[config.mk]
export PLATFORM = asap7
export DESIGN_NAME = gray_conv_arbiter
export DESIGN_NICKNAME = d
export VERILOG_FILES = /design/src/rtl/gray_conv_pkg.sv /design/src/rtl/gray_conv_unit.sv /design/src/rtl/gray_conv_arbiter.sv
export SDC_FILE = /design/constraint.sdc
export NUM_CORES = 1
export LEC_CHECK = 0
export ABC_AREA = 0
export BUFFER_PORTS_ARGS = -buffer_cell BUFx4_ASAP7_75t_R
export CAP_MARGIN = 15
export CORE_AREA = 1 1 5.1 5.3
export CORNER = TC
export DETAILED_ROUTE_END_ITERATION = 7
export DIE_AREA = 0 0 6.1 6.3
export PLACE_DENSITY = 0.72
export SYNTH_ARGS = -nofsm -noshare
export SYNTH_HDL_FRONTEND = slang
export SYNTH_SLANG_ARGS = --single-unit
[constraint.sdc]
# times in ps, capacitances in fF
create_clock -name clk -period 240 [get_ports clk]
set_clock_uncertainty 5 [all_clocks]
set_input_delay 12 -clock clk [delete_from_list [all_inputs] [get_ports clk]]
set_output_delay 12 -clock clk [all_outputs]
set_load 2 [all_outputs]
[src/rtl/gray_conv_pkg.sv]
// Shared definitions for the Gray-code conversion arbiter: FSM states,
// operation mode encodings and the fixed requester count.
package gray_conv_pkg;

  // Number of requesters sharing the conversion unit (fixed, not a parameter).
  localparam int NREQ = 2;

  // Per-requester operation select.
  localparam logic MODE_B2G = 1'b0;
  localparam logic MODE_G2B = 1'b1;

  // Output slot occupancy: EMPTY means no result presented, FULL means
  // resp_valid is high.
  typedef enum logic {
    EMPTY = 1'b0,
    FULL  = 1'b1
  } state_e;

endpackage

[src/rtl/gray_conv_unit.sv]
// Combinational binary<->Gray converter shared by all requesters.
module gray_conv_unit
  import gray_conv_pkg::*;
#(
  parameter int WIDTH = 3
) (
  input  logic             mode,
  input  logic [WIDTH-1:0] din,
  output logic [WIDTH-1:0] dout
);

  // Convert din according to mode; Gray-to-binary bit i is the XOR of all
  // Gray bits from i up to the MSB, which is the MSB-first chain unrolled.
  always_comb begin
    dout = '0;
    if (mode == MODE_G2B) begin
      for (int i = 0; i < WIDTH; i++) begin
        dout[i] = ^(din >> i);
      end
    end else begin
      dout = din ^ (din >> 1);
    end
  end

endmodule

[src/rtl/gray_conv_arbiter.sv]
// Two requesters share one Gray-code conversion unit through a round-robin
// arbiter feeding a one-entry output register with valid/ready handshake.
module gray_conv_arbiter
  import gray_conv_pkg::*;
#(
  parameter int WIDTH = 3
) (
  input  logic                  clk,
  input  logic                  rst,
  input  logic [NREQ-1:0]       req_valid,
  input  logic [NREQ-1:0]       req_mode,
  input  logic [NREQ*WIDTH-1:0] req_data,
  output logic [NREQ-1:0]       req_ready,
  output logic                  resp_valid,
  input  logic                  resp_ready,
  output logic                  resp_id,
  output logic [WIDTH-1:0]      resp_data
);

  state_e           state_q, state_d;
  logic             ptr_q, ptr_d;
  logic             id_q, id_d;
  logic [WIDTH-1:0] data_q, data_d;

  logic             slot_free_s;
  logic             grant_s;
  logic             grant_id_s;
  logic             conv_mode_s;
  logic [WIDTH-1:0] conv_din_s;
  logic [WIDTH-1:0] conv_dout_s;

  // In EMPTY the slot is free regardless of resp_ready, so req_ready has no
  // path from resp_ready in that state.
  assign slot_free_s = (state_q == EMPTY) || resp_ready;

  // Round-robin arbitration: a lone requester always wins, the pointer
  // breaks ties; the grant is suppressed during reset.
  always_comb begin
    grant_s    = 1'b0;
    grant_id_s = ptr_q;
    req_ready  = '0;
    case (req_valid)
      2'b01: begin
        grant_s    = slot_free_s;
        grant_id_s = 1'b0;
      end
      2'b10: begin
        grant_s    = slot_free_s;
        grant_id_s = 1'b1;
      end
      2'b11: begin
        grant_s    = slot_free_s;
        grant_id_s = ptr_q;
      end
      default: begin
        grant_s    = 1'b0;
        grant_id_s = ptr_q;
      end
    endcase
    if (grant_s && !rst) begin
      req_ready[grant_id_s] = 1'b1;
    end else begin
      req_ready = '0;
    end
  end

  // Route the winner's operand and mode into the single shared converter.
  assign conv_din_s  = grant_id_s ? req_data[2*WIDTH-1:WIDTH] : req_data[WIDTH-1:0];
  assign conv_mode_s = req_mode[grant_id_s];

  gray_conv_unit #(
    .WIDTH(WIDTH)
  ) u_conv (
    .mode(conv_mode_s),
    .din (conv_din_s),
    .dout(conv_dout_s)
  );

  // Slot FSM: a grant loads the register (also while draining, keeping one
  // result per cycle); a drain without grant empties it; otherwise hold.
  always_comb begin
    state_d = state_q;
    ptr_d   = ptr_q;
    id_d    = id_q;
    data_d  = data_q;
    case (state_q)
      EMPTY: begin
        if (grant_s) begin
          state_d = FULL;
          data_d  = conv_dout_s;
          id_d    = grant_id_s;
          ptr_d   = ~grant_id_s;
        end else begin
          state_d = EMPTY;
        end
      end
      FULL: begin
        if (grant_s) begin
          state_d = FULL;
          data_d  = conv_dout_s;
          id_d    = grant_id_s;
          ptr_d   = ~grant_id_s;
        end else if (resp_ready) begin
          state_d = EMPTY;
        end else begin
          state_d = FULL;
        end
      end
      default: begin
        state_d = EMPTY;
      end
    endcase
  end

  // State and result registers; reset discards any held result.
  always_ff @(posedge clk) begin
    if (rst) begin
      state_q <= EMPTY;
      ptr_q   <= 1'b0;
      id_q    <= 1'b0;
      data_q  <= '0;
    end else begin
      state_q <= state_d;
      ptr_q   <= ptr_d;
      id_q    <= id_d;
      data_q  <= data_d;
    end
  end

  assign resp_valid = (state_q == FULL);
  assign resp_id    = id_q;
  assign resp_data  = data_q;

endmodule

* Yosys cells after proc, flatten, opt, wreduce, memory -nomap -nowiden
Cells that the tools add are included.
** Storage, ports and cells
- Bits in registers :: 6
- Input bits :: 13
- Output and inout bits :: 7
- Logic and storage cells :: 36
** Cells by class
- Order comparisons :: 2
- Equal/unequal tests :: 3
- Muxes and demuxes :: 16
- Bitwise operators :: 3
- Reduce and logical (&&, ||, !) cells :: 8
** Operators by type and width (number)
- 1-bit two-way mux :: 9
- 3-bit two-way mux :: 3
- 3-bit XOR reduction :: 3
- 2-bit equality test (second input constant) :: 2
- 1-bit case mux with 2 select lines :: 2
- 3-bit OR reduction :: 1
- 3-bit by 2-bit bitwise XOR with 3-bit output :: 1
- 2-bit by 1-bit equality test with 1-bit output (second input constant) :: 1
- 1-bit logical AND :: 2
- 1-bit by 2-bit less-than comparator with 1-bit output (second input constant) :: 1
- 2-bit two-way mux :: 1
- 1-bit inverter :: 2
- 1-bit demux with 1-bit select :: 1
- 1-bit greater-or-equal comparator (second input constant) :: 1
- 1-bit logical NOT :: 1
- 1-bit logical OR :: 1

* Logic depth before layout (Yosys ltp)
Gate-level depths: netlist (run 1).
- Depth after elaboration :: 7
- Gate-level depth with buffers :: 7
- Depth with buffers taken out :: 6

* Hierarchy
From an unflattened synthesis (run 1), not the netlist that was laid out.
** Second synthesis, totals
- Cell total of the unflattened synthesis :: 57
- Area, all modules :: 7.028 um^2
** By module, submodules not included
- gray_conv_arbiter :: instances 1, cells each 52, area an instance 6.357 um^2, seq. area each 1.750 um^2
- gray_conv_unit :: instances 1, cells each 5, area an instance 0.671 um^2, seq. area each 0.000 um^2

* Worst setup path before layout (run 1)
OpenSTA, ideal clock, no wires.
- Path type :: flip-flop to flip-flop
- From :: reg ptr_q
- To :: reg data_q[0] (netlist: resp_data[0])
- Setup time :: 18.1 ps
- Arrival :: 198.8 ps
- Data required time :: 216.9 ps
- Slack :: 18.1 ps
- Cell stages (with the launch flop) :: 7
- Buffers on the path :: 0
- Period minus slack after synthesis :: 221.9 ps
- Cell sequence :: DFFHQNx1 -> INVx1 -> AO211x2 -> OA211x2 -> XOR2x1 -> XNOR2x1 -> OA21x2
** Between the ends
- Word-level cells in the longest chain between the ends :: 5
- Elaborated cells on any way between the ends :: 8
- Classes of those cells :: mux: 6; bitwise: 1; reduce/logical: 1
** RTL lines
- from (decl) :: line gray_conv_arbiter.sv:21 : logic ptr_q, ptr_d;
- from (signal assigned) :: line gray_conv_arbiter.sv:124 : ptr_q <= ptr_d;
- 1-bit case mux with 2 select lines (*) :: line gray_conv_arbiter.sv:42 : case (req_valid)
- 3-bit two-way mux or 1-bit two-way mux (tied branches) :: line gray_conv_arbiter.sv:68, gray_conv_arbiter.sv:69
- 3-bit XOR reduction, or another cell as far along :: line gray_conv_unit.sv:18 : dout[i] = ^(din >> i);
- 3-bit two-way mux (*) :: line gray_conv_unit.sv:16 : if (mode == MODE_G2B) begin
- 3-bit two-way mux (*) :: line gray_conv_arbiter.sv:88, gray_conv_arbiter.sv:98
- to (signal assigned) :: line gray_conv_arbiter.sv:126 : data_q <= data_d;
- to (decl) :: line gray_conv_arbiter.sv:23 : logic [WIDTH-1:0] data_q, data_d;
Every way passes the cells marked *; elsewhere a longest branch is shown, timed or not. The select of a mux whose other input is x is not followed.
A chain may end at the register's enable or synchronous reset.

* Worst setup path after layout (run 1)
Ends and elaborated chain as after synthesis.

==> tab_implementation.tex, run 1 <==
\begin{tabular}{lr}
\hline
Metric & Value \\
\hline
\multicolumn{2}{l}{\textbf{Timing}} \\
\quad Fmax & 4429 MHz \\
\quad Unrepaired setup endpoints after global routing & no \\
\quad Final setup violation count & 0 \\
\quad Post-layout minimum cycle time & 225.8 ps \\
\quad Final Cycle Share & 0.9408 \\
\quad Worst slew pin tran & 35.08 ps \\
\quad Hold violation total from the final report & 0 \\
\quad Final Max Tran Viols & 0 \\
\quad Setup\_tns & 0 ps \\
\quad Rel. slew slack & 0.8904 \\
\multicolumn{2}{l}{\textbf{Yosys}} \\
\quad Commonest cells in the netlist & INVx1\_ASAP7\_75t\_R, DFFHQNx1\_ASAP7\_75t\_R, OA21x2\_ASAP7\_75t\_R \\
\quad Synthesized cell area & 6.299 um2 \\
\quad Post-synth net total & 64 \\
\quad Post-synthesis register bit count & 6 \\
\quad Prevailing post-synth register cell & DFFHQNx1\_ASAP7\_75t\_R \\
\quad Post-synthesis async set-or-reset flop share & 0 \\
\quad Sequential cell area fraction in the yosys report & 0.2778 \\
\quad Yosys warning total & 1 \\
\quad Area share of the largest cell type after synthesis & 0.2778 \\
\quad Unique cell type count in the Yosys netlist & 20 \\
\quad Average instance area after synthesis & 0.1235 um2 \\
\quad Synth Instances & 51 \\
\quad Dominant cell by count in the synthesized netlist & INVx1\_ASAP7\_75t\_R \\
\quad Top cells by area, synth & DFFHQNx1\_ASAP7\_75t\_R, OA21x2\_ASAP7\_75t\_R, AO211x2\_ASAP7\_75t\_R \\
\quad Dominant cell type by area after synthesis & DFFHQNx1\_ASAP7\_75t\_R \\
\multicolumn{2}{l}{\textbf{Drt}} \\
\quad Post-Route WL & 112 um \\
\quad Remaining antenna violation count after routing & 0 \\
\quad Drc violations & 0 \\
\quad Starting DRC count in detailed routing & 3 \\
\quad Post-detailed-route via-to-cell ratio & 4.608 \\
\quad Routed wirelength normalized by instance count & 1.098 um \\
\quad Via count of the routed design & 470 \\
\quad DR pass1 iterations & 2 \\
\multicolumn{2}{l}{\textbf{Power and ir drop}} \\
\quad Worst-case vdd ir drop & 3.537 mV \\
\quad Power density relative to cell area & 10810 nW/um2 \\
\quad Fraction of power spent switching nets & 0.2955 \\
\quad Part of the total power dissipated in combinational logic & 0.404 \\
\quad Tot Pwr & 0.09850 mW \\
\quad Clock Power Share & 0.235 \\
\quad Cell leakage power & 7.218 nW \\
\quad Int Pwr & 0.06939 mW \\
\quad Reg power frac & 0.361 \\
\quad Switching power of the nets & 0.02910 mW \\
\multicolumn{2}{l}{\textbf{Clock network}} \\
\quad Number of gates resized after CTS & 0 \\
\quad Total CTS buffers & 3 \\
\quad TritonCTS clock tree & done \\
\quad Total number of clock tree sinks & 6 \\
\quad H-tree depth & 1 \\
\quad Worst-path clk slew & 12 ps \\
\quad Post-CTS setup-driven buffer insertion count & 0 \\
\quad Clock latency of the later-clocked register in the worst-skew pair & 36 ps \\
\quad Root cell of the clock tree & BUFx2\_ASAP7\_75t\_R \\
\quad Maximum number of buffers from clock root to sink & 2 \\
\multicolumn{2}{l}{\textbf{Floorplan}} \\
\quad Die Wd & 6.100 um \\
\quad Placement row count & 15 \\
\quad I/O pin cnt & 20 \\
\quad Starting density of the core & 0.3840 \\
\quad Total Die Area & 38.43 um2 \\
\quad Vertical die dimension & 6.300 um \\
\quad Placeable core region & 16.40 um2 \\
\multicolumn{2}{l}{\textbf{Place}} \\
\quad Placed cell count & 98 \\
\quad HPWL after detailed placement & 98 um \\
\quad Count of buffers from port buffering & 19 \\
\quad Routability cong. & 0.4576 \\
\multicolumn{2}{l}{\textbf{Worst hold path}} \\
\quad Min-delay worst type & in2reg \\
\multicolumn{2}{l}{\textbf{Cells and area}} \\
\quad Multi-input logic area & 3.776 um2 \\
\quad Core Util, Final & 0.5556 \\
\quad Non-filler cells in the finished layout & 102 \\
\quad Fill cell count & 111 \\
\quad Growth of design area from synthesis to finish & 44.67\% \\
\quad Share of layout cells above drive strength 1 & 0.5417 \\
\quad Final antenna diode count & 0 \\
\quad Post-layout nets & 87 \\
\quad Sequential cell area & 1.750 um2 \\
\multicolumn{2}{l}{\textbf{Status}} \\
\quad Outcome & finished, final reports clean \\
\multicolumn{2}{l}{\textbf{Worst setup path}} \\
\quad Category of the critical setup timing path & reg2reg \\
\quad Endpoint of the worst setup timing path & resp\_data[0] \\
\quad Flop-to-flop setup slack & 14 ps \\
\quad R2R cell count & 6 \\
\quad Launching element of the worst setup path & ptr\_q \\
\quad CP Launch Type & flop \\
\quad Data required time at the worst endpoint & 267 ps \\
\quad Nature of the critical path endpoint & flop \\
\quad Endpoint of the worst register-to-register path & resp\_data[0] \\
\quad Largest fanout on the critical path & 3 \\
\quad Reg2reg start & ptr\_q \\
\quad Critical Path AT & 253 ps \\
\multicolumn{2}{l}{\textbf{Global routing}} \\
\quad Total gr overflow & 0 \\
\quad Wire length of the first global-routing pass & 208 um \\
\quad Maximum number of pins on one net before global-route repair & 10 \\
\quad Global-route usage over all layers & 0.04559 \\
\quad Via count of the first global-routing pass & 523 \\
\multicolumn{2}{l}{\textbf{Flow run}} \\
\quad Max-capacitance violation count & 0 \\
\hline
\end{tabular}
through the flow:
step                setup slack (ps)  hold slack (ps)  instance area (um2)
detailed placement             9.903            30.22                8.821
global route                   6.260            3.480                9.113
floorplan                      18.12            1.709                6.299
finish                         14.21            6.313                9.113
global placement               15.56            30.31                8.821
CTS                            12.55            5.005                9.113
flip-flops by register name (all words and copies together), names as in the netlist:
name and count:
ptr_q 1, resp_data 3, resp_id 1, resp_valid 1
power by group through the flow:
stage,Clock [mW],Sequential (mW),Combinational (mW)
2_1_floorplan,0,0.0361,0.0278
3_3_place_gp,0,0.0363,0.0396
3_5_place_dp,0,0.0363,0.0398
4_1_cts,0.0238,0.0356,0.0401
5_1_grt,0.0257,0.0357,0.0418
6_report,0.0232,0.0355,0.0398
placed cells by master (no fill, tap or decap):
cell                  synthesis  routed
BUFx4_ASAP7_75t_R             0      19
OAI21x1_ASAP7_75t_R           1       1
XOR2x1_ASAP7_75t_R            1       1
AO211x2_ASAP7_75t_R           2       2
INVx3_ASAP7_75t_R             1       1
AO21x1_ASAP7_75t_R            3       3
OA21x2_ASAP7_75t_R            5       5
INVx2_ASAP7_75t_R             1       1
OR2x2_ASAP7_75t_R             1       1
OA211x2_ASAP7_75t_R           4       4
MAJx2_ASAP7_75t_R             1       1
XNOR2x1_ASAP7_75t_R           1       1
XNOR2x2_ASAP7_75t_R           1       1
BUFx2_ASAP7_75t_R             0       4
INVx1_ASAP7_75t_R             8       8
DFFHQNx1_ASAP7_75t_R          6       6
OR3x1_ASAP7_75t_R             2       2
NOR2x1_ASAP7_75t_R            3       3
AOI21x1_ASAP7_75t_R           3       3
NAND2x1_ASAP7_75t_R           4       4
AND3x1_ASAP7_75t_R            1       1
layout make-up:
| type | count | area share |
|---|---|---|
| multi-input cells | 33 | 0.4144 |
| well taps | 30 | 0.09600 |
| inverters | 10 | 0.05280 |
| flip-flops and latches | 6 | 0.1920 |
| clock buffers | 3 | 0.02400 |
| repair buffers | 20 | 0.2208 |
worst min path at each step:
stage / from / endpoint / slack [ps] / cells past startpoint
after global routing: rst / resp_valid / 3 / 3
after global placement: rst / resp_valid / 30 / 2
final: rst / resp_valid / 6 / 3
after CTS: rst / resp_valid / 5 / 3
after floorplan: rst / resp_valid / 2 / 1
after detailed placement: rst / resp_valid / 30 / 2
worst max-delay path, stage by stage (launching register included):
cell and delay [ps]:
DFFHQNx1_ASAP7_75t_R 57, INVx1_ASAP7_75t_R 20, AO211x2_ASAP7_75t_R 26, OA211x2_ASAP7_75t_R 41
XOR2x1_ASAP7_75t_R 29, XNOR2x1_ASAP7_75t_R 21, OA21x2_ASAP7_75t_R 24
per-layer routing:
metal	wire length, um	share of wire	global-route usage
M2	38	0.34	0.07582
M3	51	0.46	0.07974
M4	8	0.071	0.02982
M5	13	0.12	0.04244
M6	0	0	0
M7	0	0	0
logic make-up (layout without fill, tap and decap cells):
kind of cell	Yosys count	in the layout	synth area share
compound gates	18	18	0.3449
xor+xnor	3	3	0.08102
fa+ha+maj	1	1	0.02083
buf+inv	12	33	0.1227
flops	6	6	0.2778
simple gates	11	11	0.1528
repair_timing:
action,CTS,global route
hold buffers,1,0
endpoints found under the setup margin,0,0
endpoints found under the hold margin,2,0
No activity file was read; power rests on OpenSTA's default activity.
==> inputs of run 2 (changes only) <==
clock period = 222 ps   (was 240 ps; I/O delays follow)
==> tab_implementation.tex, run 2 (synthesis results as in run 1) <==
\begin{tabular}{lr}
\hline
Metric & Value \\
\hline
\multicolumn{2}{l}{\textbf{Status}} \\
\quad Outcome & finished, final reports clean \\
\multicolumn{2}{l}{\textbf{Cells and area}} \\
\quad Share of layout cells above drive strength 1 & 0.5897 (+0.04808) \\
\quad Post-layout nets & 93 (+6.9\%) \\
\quad Growth of design area from synthesis to finish & 54.62\% \\
\quad Leading cell types in the layout, fill and taps excluded & BUFx4\_ASAP7\_75t\_R, INVx1\_ASAP7\_75t\_R, DFFHQNx1\_ASAP7\_75t\_R, OA21x2\_ASAP7\_75t\_R, BUFx3\_ASAP7\_75t\_R \\
\quad Core Util, Final & 0.5938 (+0.03822) \\
\quad Post-Layout Inst Area & 9.739 um2 (+6.9\%) \\
\quad Sequential cell area & 1.750 um2 (unchanged) \\
\quad Final antenna diode count & 0 (unchanged) \\
\quad Flip-flop count of the largest register, all copies and words added & 3 (unchanged) \\
\quad Non-filler cells in the finished layout & 108 (+5.9\%) \\
\quad Commonest non-fill, non-tap cell in the layout & BUFx4\_ASAP7\_75t\_R \\
\quad Fill cell count & 108 (-2.7\%) \\
\quad Multi-input logic area & 3.776 um2 (unchanged) \\
\multicolumn{2}{l}{\textbf{Global routing}} \\
\quad Maximum number of pins on one net before global-route repair & 7 (-3) \\
\quad Via count of the first global-routing pass & 535 (+2.3\%) \\
\quad Total gr overflow & 0 (unchanged) \\
\quad Global-route usage over all layers & 0.04541 (-0.0001836) \\
\quad Wire length of the first global-routing pass & 210 um (+0.96\%) \\
\multicolumn{2}{l}{\textbf{Timing}} \\
\quad Fmax & 4563 MHz (+3.0\%) \\
\quad Worst Hold Margin & 5.228 ps (-1.085 ps) \\
\quad Final Worst Setup Slack & 2.844 ps (-11.37 ps) \\
\quad Worst slew pin tran & 34.54 ps (-0.5424 ps) \\
\quad Unrepaired setup endpoints after global routing & yes \\
\quad Rel. slew slack & 0.8921 (+0.001695) \\
\quad Final Max Tran Viols & 0 (unchanged) \\
\quad Setup\_tns & 0 ps (unchanged) \\
\quad Final Cycle Share & 0.9872 (+0.04641) \\
\quad Post-layout minimum cycle time & 219.2 ps (-6.630 ps) \\
\quad Hold violation total from the final report & 0 (unchanged) \\
\quad Final setup violation count & 0 (unchanged) \\
\multicolumn{2}{l}{\textbf{Drt}} \\
\quad Starting DRC count in detailed routing & 3 (unchanged) \\
\quad Post-detailed-route via-to-cell ratio & 4.824 (+4.7\%) \\
\quad Routed wirelength normalized by instance count & 1.120 um (+2.0\%) \\
\quad Post-Route WL & 121 um (+8.0\%) \\
\quad Remaining antenna violation count after routing & 0 (unchanged) \\
\quad Drc violations & 0 (unchanged) \\
\quad Via count of the routed design & 521 (+11\%) \\
\quad DR pass1 iterations & 2 (unchanged) \\
\multicolumn{2}{l}{\textbf{Floorplan}} \\
\quad Starting density of the core & 0.3840 (unchanged) \\
\quad Placement row count & 15 (unchanged) \\
\quad Vertical die dimension & 6.300 um (unchanged) \\
\quad I/O pin cnt & 20 (unchanged) \\
\quad Placeable core region & 16.40 um2 (unchanged) \\
\quad Total Die Area & 38.43 um2 (unchanged) \\
\quad Die Wd & 6.100 um (unchanged) \\
\multicolumn{2}{l}{\textbf{Worst setup path}} \\
\quad Category of the critical setup timing path & reg2reg \\
\quad Critical Path AT & 248 ps (-5 ps) \\
\quad Worst path buffer plus inverter count & 1 (unchanged) \\
\quad Data required time at the worst endpoint & 251 ps (-17 ps) \\
\quad Largest delay share family, worst path & compound AO/OA/AOI/OAI gates \\
\quad Biggest cell delay along the critical path & 60 ps (+4 ps) \\
\quad Master of the slowest instance on the critical path & DFFHQNx1\_ASAP7\_75t\_R \\
\quad CP Launch Type & flop \\
\quad Nature of the critical path endpoint & flop \\
\quad Cell Chain, Critical Path & INVx2 -> AO211x2 -> OA211x2 -> XOR2x1 -> XNOR2x1 -> OA21x2 \\
\quad Largest fanout on the critical path & 3 (unchanged) \\
\multicolumn{2}{l}{\textbf{Place}} \\
\quad Placed cell count & 100 (+2.0\%) \\
\quad HPWL after detailed placement & 103.5 um (+5.6\%) \\
\quad Routability cong. & 0.4577 (about the same) \\
\quad Count of buffers from port buffering & 19 (unchanged) \\
\quad Post-placement worst setup slack & -5.262 ps (-15.16 ps) \\
\quad Placed inst area & 8.996 um2 (+2.0\%) \\
\multicolumn{2}{l}{\textbf{Power and ir drop}} \\
\quad Fraction of power spent switching nets & 0.2965 (+0.001070) \\
\quad Part of the total power dissipated in combinational logic & 0.427 (+0.023) \\
\quad Int Pwr & 0.07873 mW (+13\%) \\
\quad Tot Pwr & 0.1119 mW (+14\%) \\
\quad Switching power of the nets & 0.03319 mW (+14\%) \\
\quad Clock Power Share & 0.229 (-0.006) \\
\quad Cell leakage power & 8.082 nW (+12\%) \\
\quad Power density relative to cell area & 11490 nW/um2 (+6.3\%) \\
\quad Reg power frac & 0.344 (-0.017) \\
\quad Worst-case vdd ir drop & 2.751 mV (-22\%) \\
\multicolumn{2}{l}{\textbf{Worst hold path}} \\
\quad Min-delay worst type & in2reg \\
\multicolumn{2}{l}{\textbf{Clock network}} \\
\quad Total CTS buffers & 3 (unchanged) \\
\quad Root cell of the clock tree & BUFx2\_ASAP7\_75t\_R \\
\quad Total number of clock tree sinks & 6 (unchanged) \\
\quad Maximum number of buffers from clock root to sink & 2 (unchanged) \\
\quad Clock latency of the later-clocked register in the worst-skew pair & 36 ps (about the same) \\
\quad TritonCTS clock tree & done \\
\quad Worst-path clk slew & 14 ps (+2 ps) \\
\quad H-tree depth & 1 (unchanged) \\
\multicolumn{2}{l}{\textbf{Flow run}} \\
\quad Max-capacitance violation count & 0 (unchanged) \\
\hline
\end{tabular}
==> run 2: changes by cell type in the layout (fill, tap and decap cells not counted), sizes merged <==
cell | before | now
BUF | 23 | 29
==> run 2: timing repair <==
item                                    4_1_cts  5_1_grt
setup buffers                                 2        2
hold endpoints to repair                      2        0
hold buffers                                  1        0
endpoints found under the setup margin        1        4
resized for setup                             1        2
pin swaps                                     3        5
==> run 2: final cells by class <==
type | instances | area share
inverter | 10 | 0.05090
multi-input combinational | 33 | 0.3877
timing repair buffer | 26 | 0.2695
sequential | 6 | 0.1796
tap | 30 | 0.08982
clock buffer | 3 | 0.02246
==> run 2: tightest hold or removal path: stages <==
cell                 delay (ps)
BUFx2_ASAP7_75t_R            13
BUFx4_ASAP7_75t_R            25
AOI21x1_ASAP7_75t_R           9
==> run 2: per-layer routing <==
metal / wire [um] / global-route usage / vias to the layer above / part of all wire
M1: - / - / 219 / -
M2: 44 / 0.07897 / 259 / 0.36
M3: 56 / 0.08625 / 27 / 0.46
M4: 7 / 0.02294 / 16 / 0.058
M5: 12 / 0.03591 / 0 / 0.099
M6: 0 / 0 / 0 / 0
M7: 0 / 0 / - / 0
==> run 2: path summary, 6_finish.rpt <==
| check | from | cells after the start | slack [ps] | to |
|---|---|---|---|---|
| max | ptr_q | 6 | 3 | resp_data[0] |
| min reg2reg | resp_data[1] | 2 | 62 | resp_data[1] |
| min | rst | 3 | 5 | resp_valid |
| max reg2reg | ptr_q | 6 | 3 | resp_data[0] |
==> run 2: power by group through the flow <==
stage,registers [mW],clock network [mW],logic (mW)
detailed placement,0.0393,0,0.0445
CTS,0.0386,0.0259,0.0469
global route,0.0388,0.0273,0.0500
global placement,0.0392,0,0.0441
finish,0.0385,0.0256,0.0478
floorplan,0.0390,0,0.0300
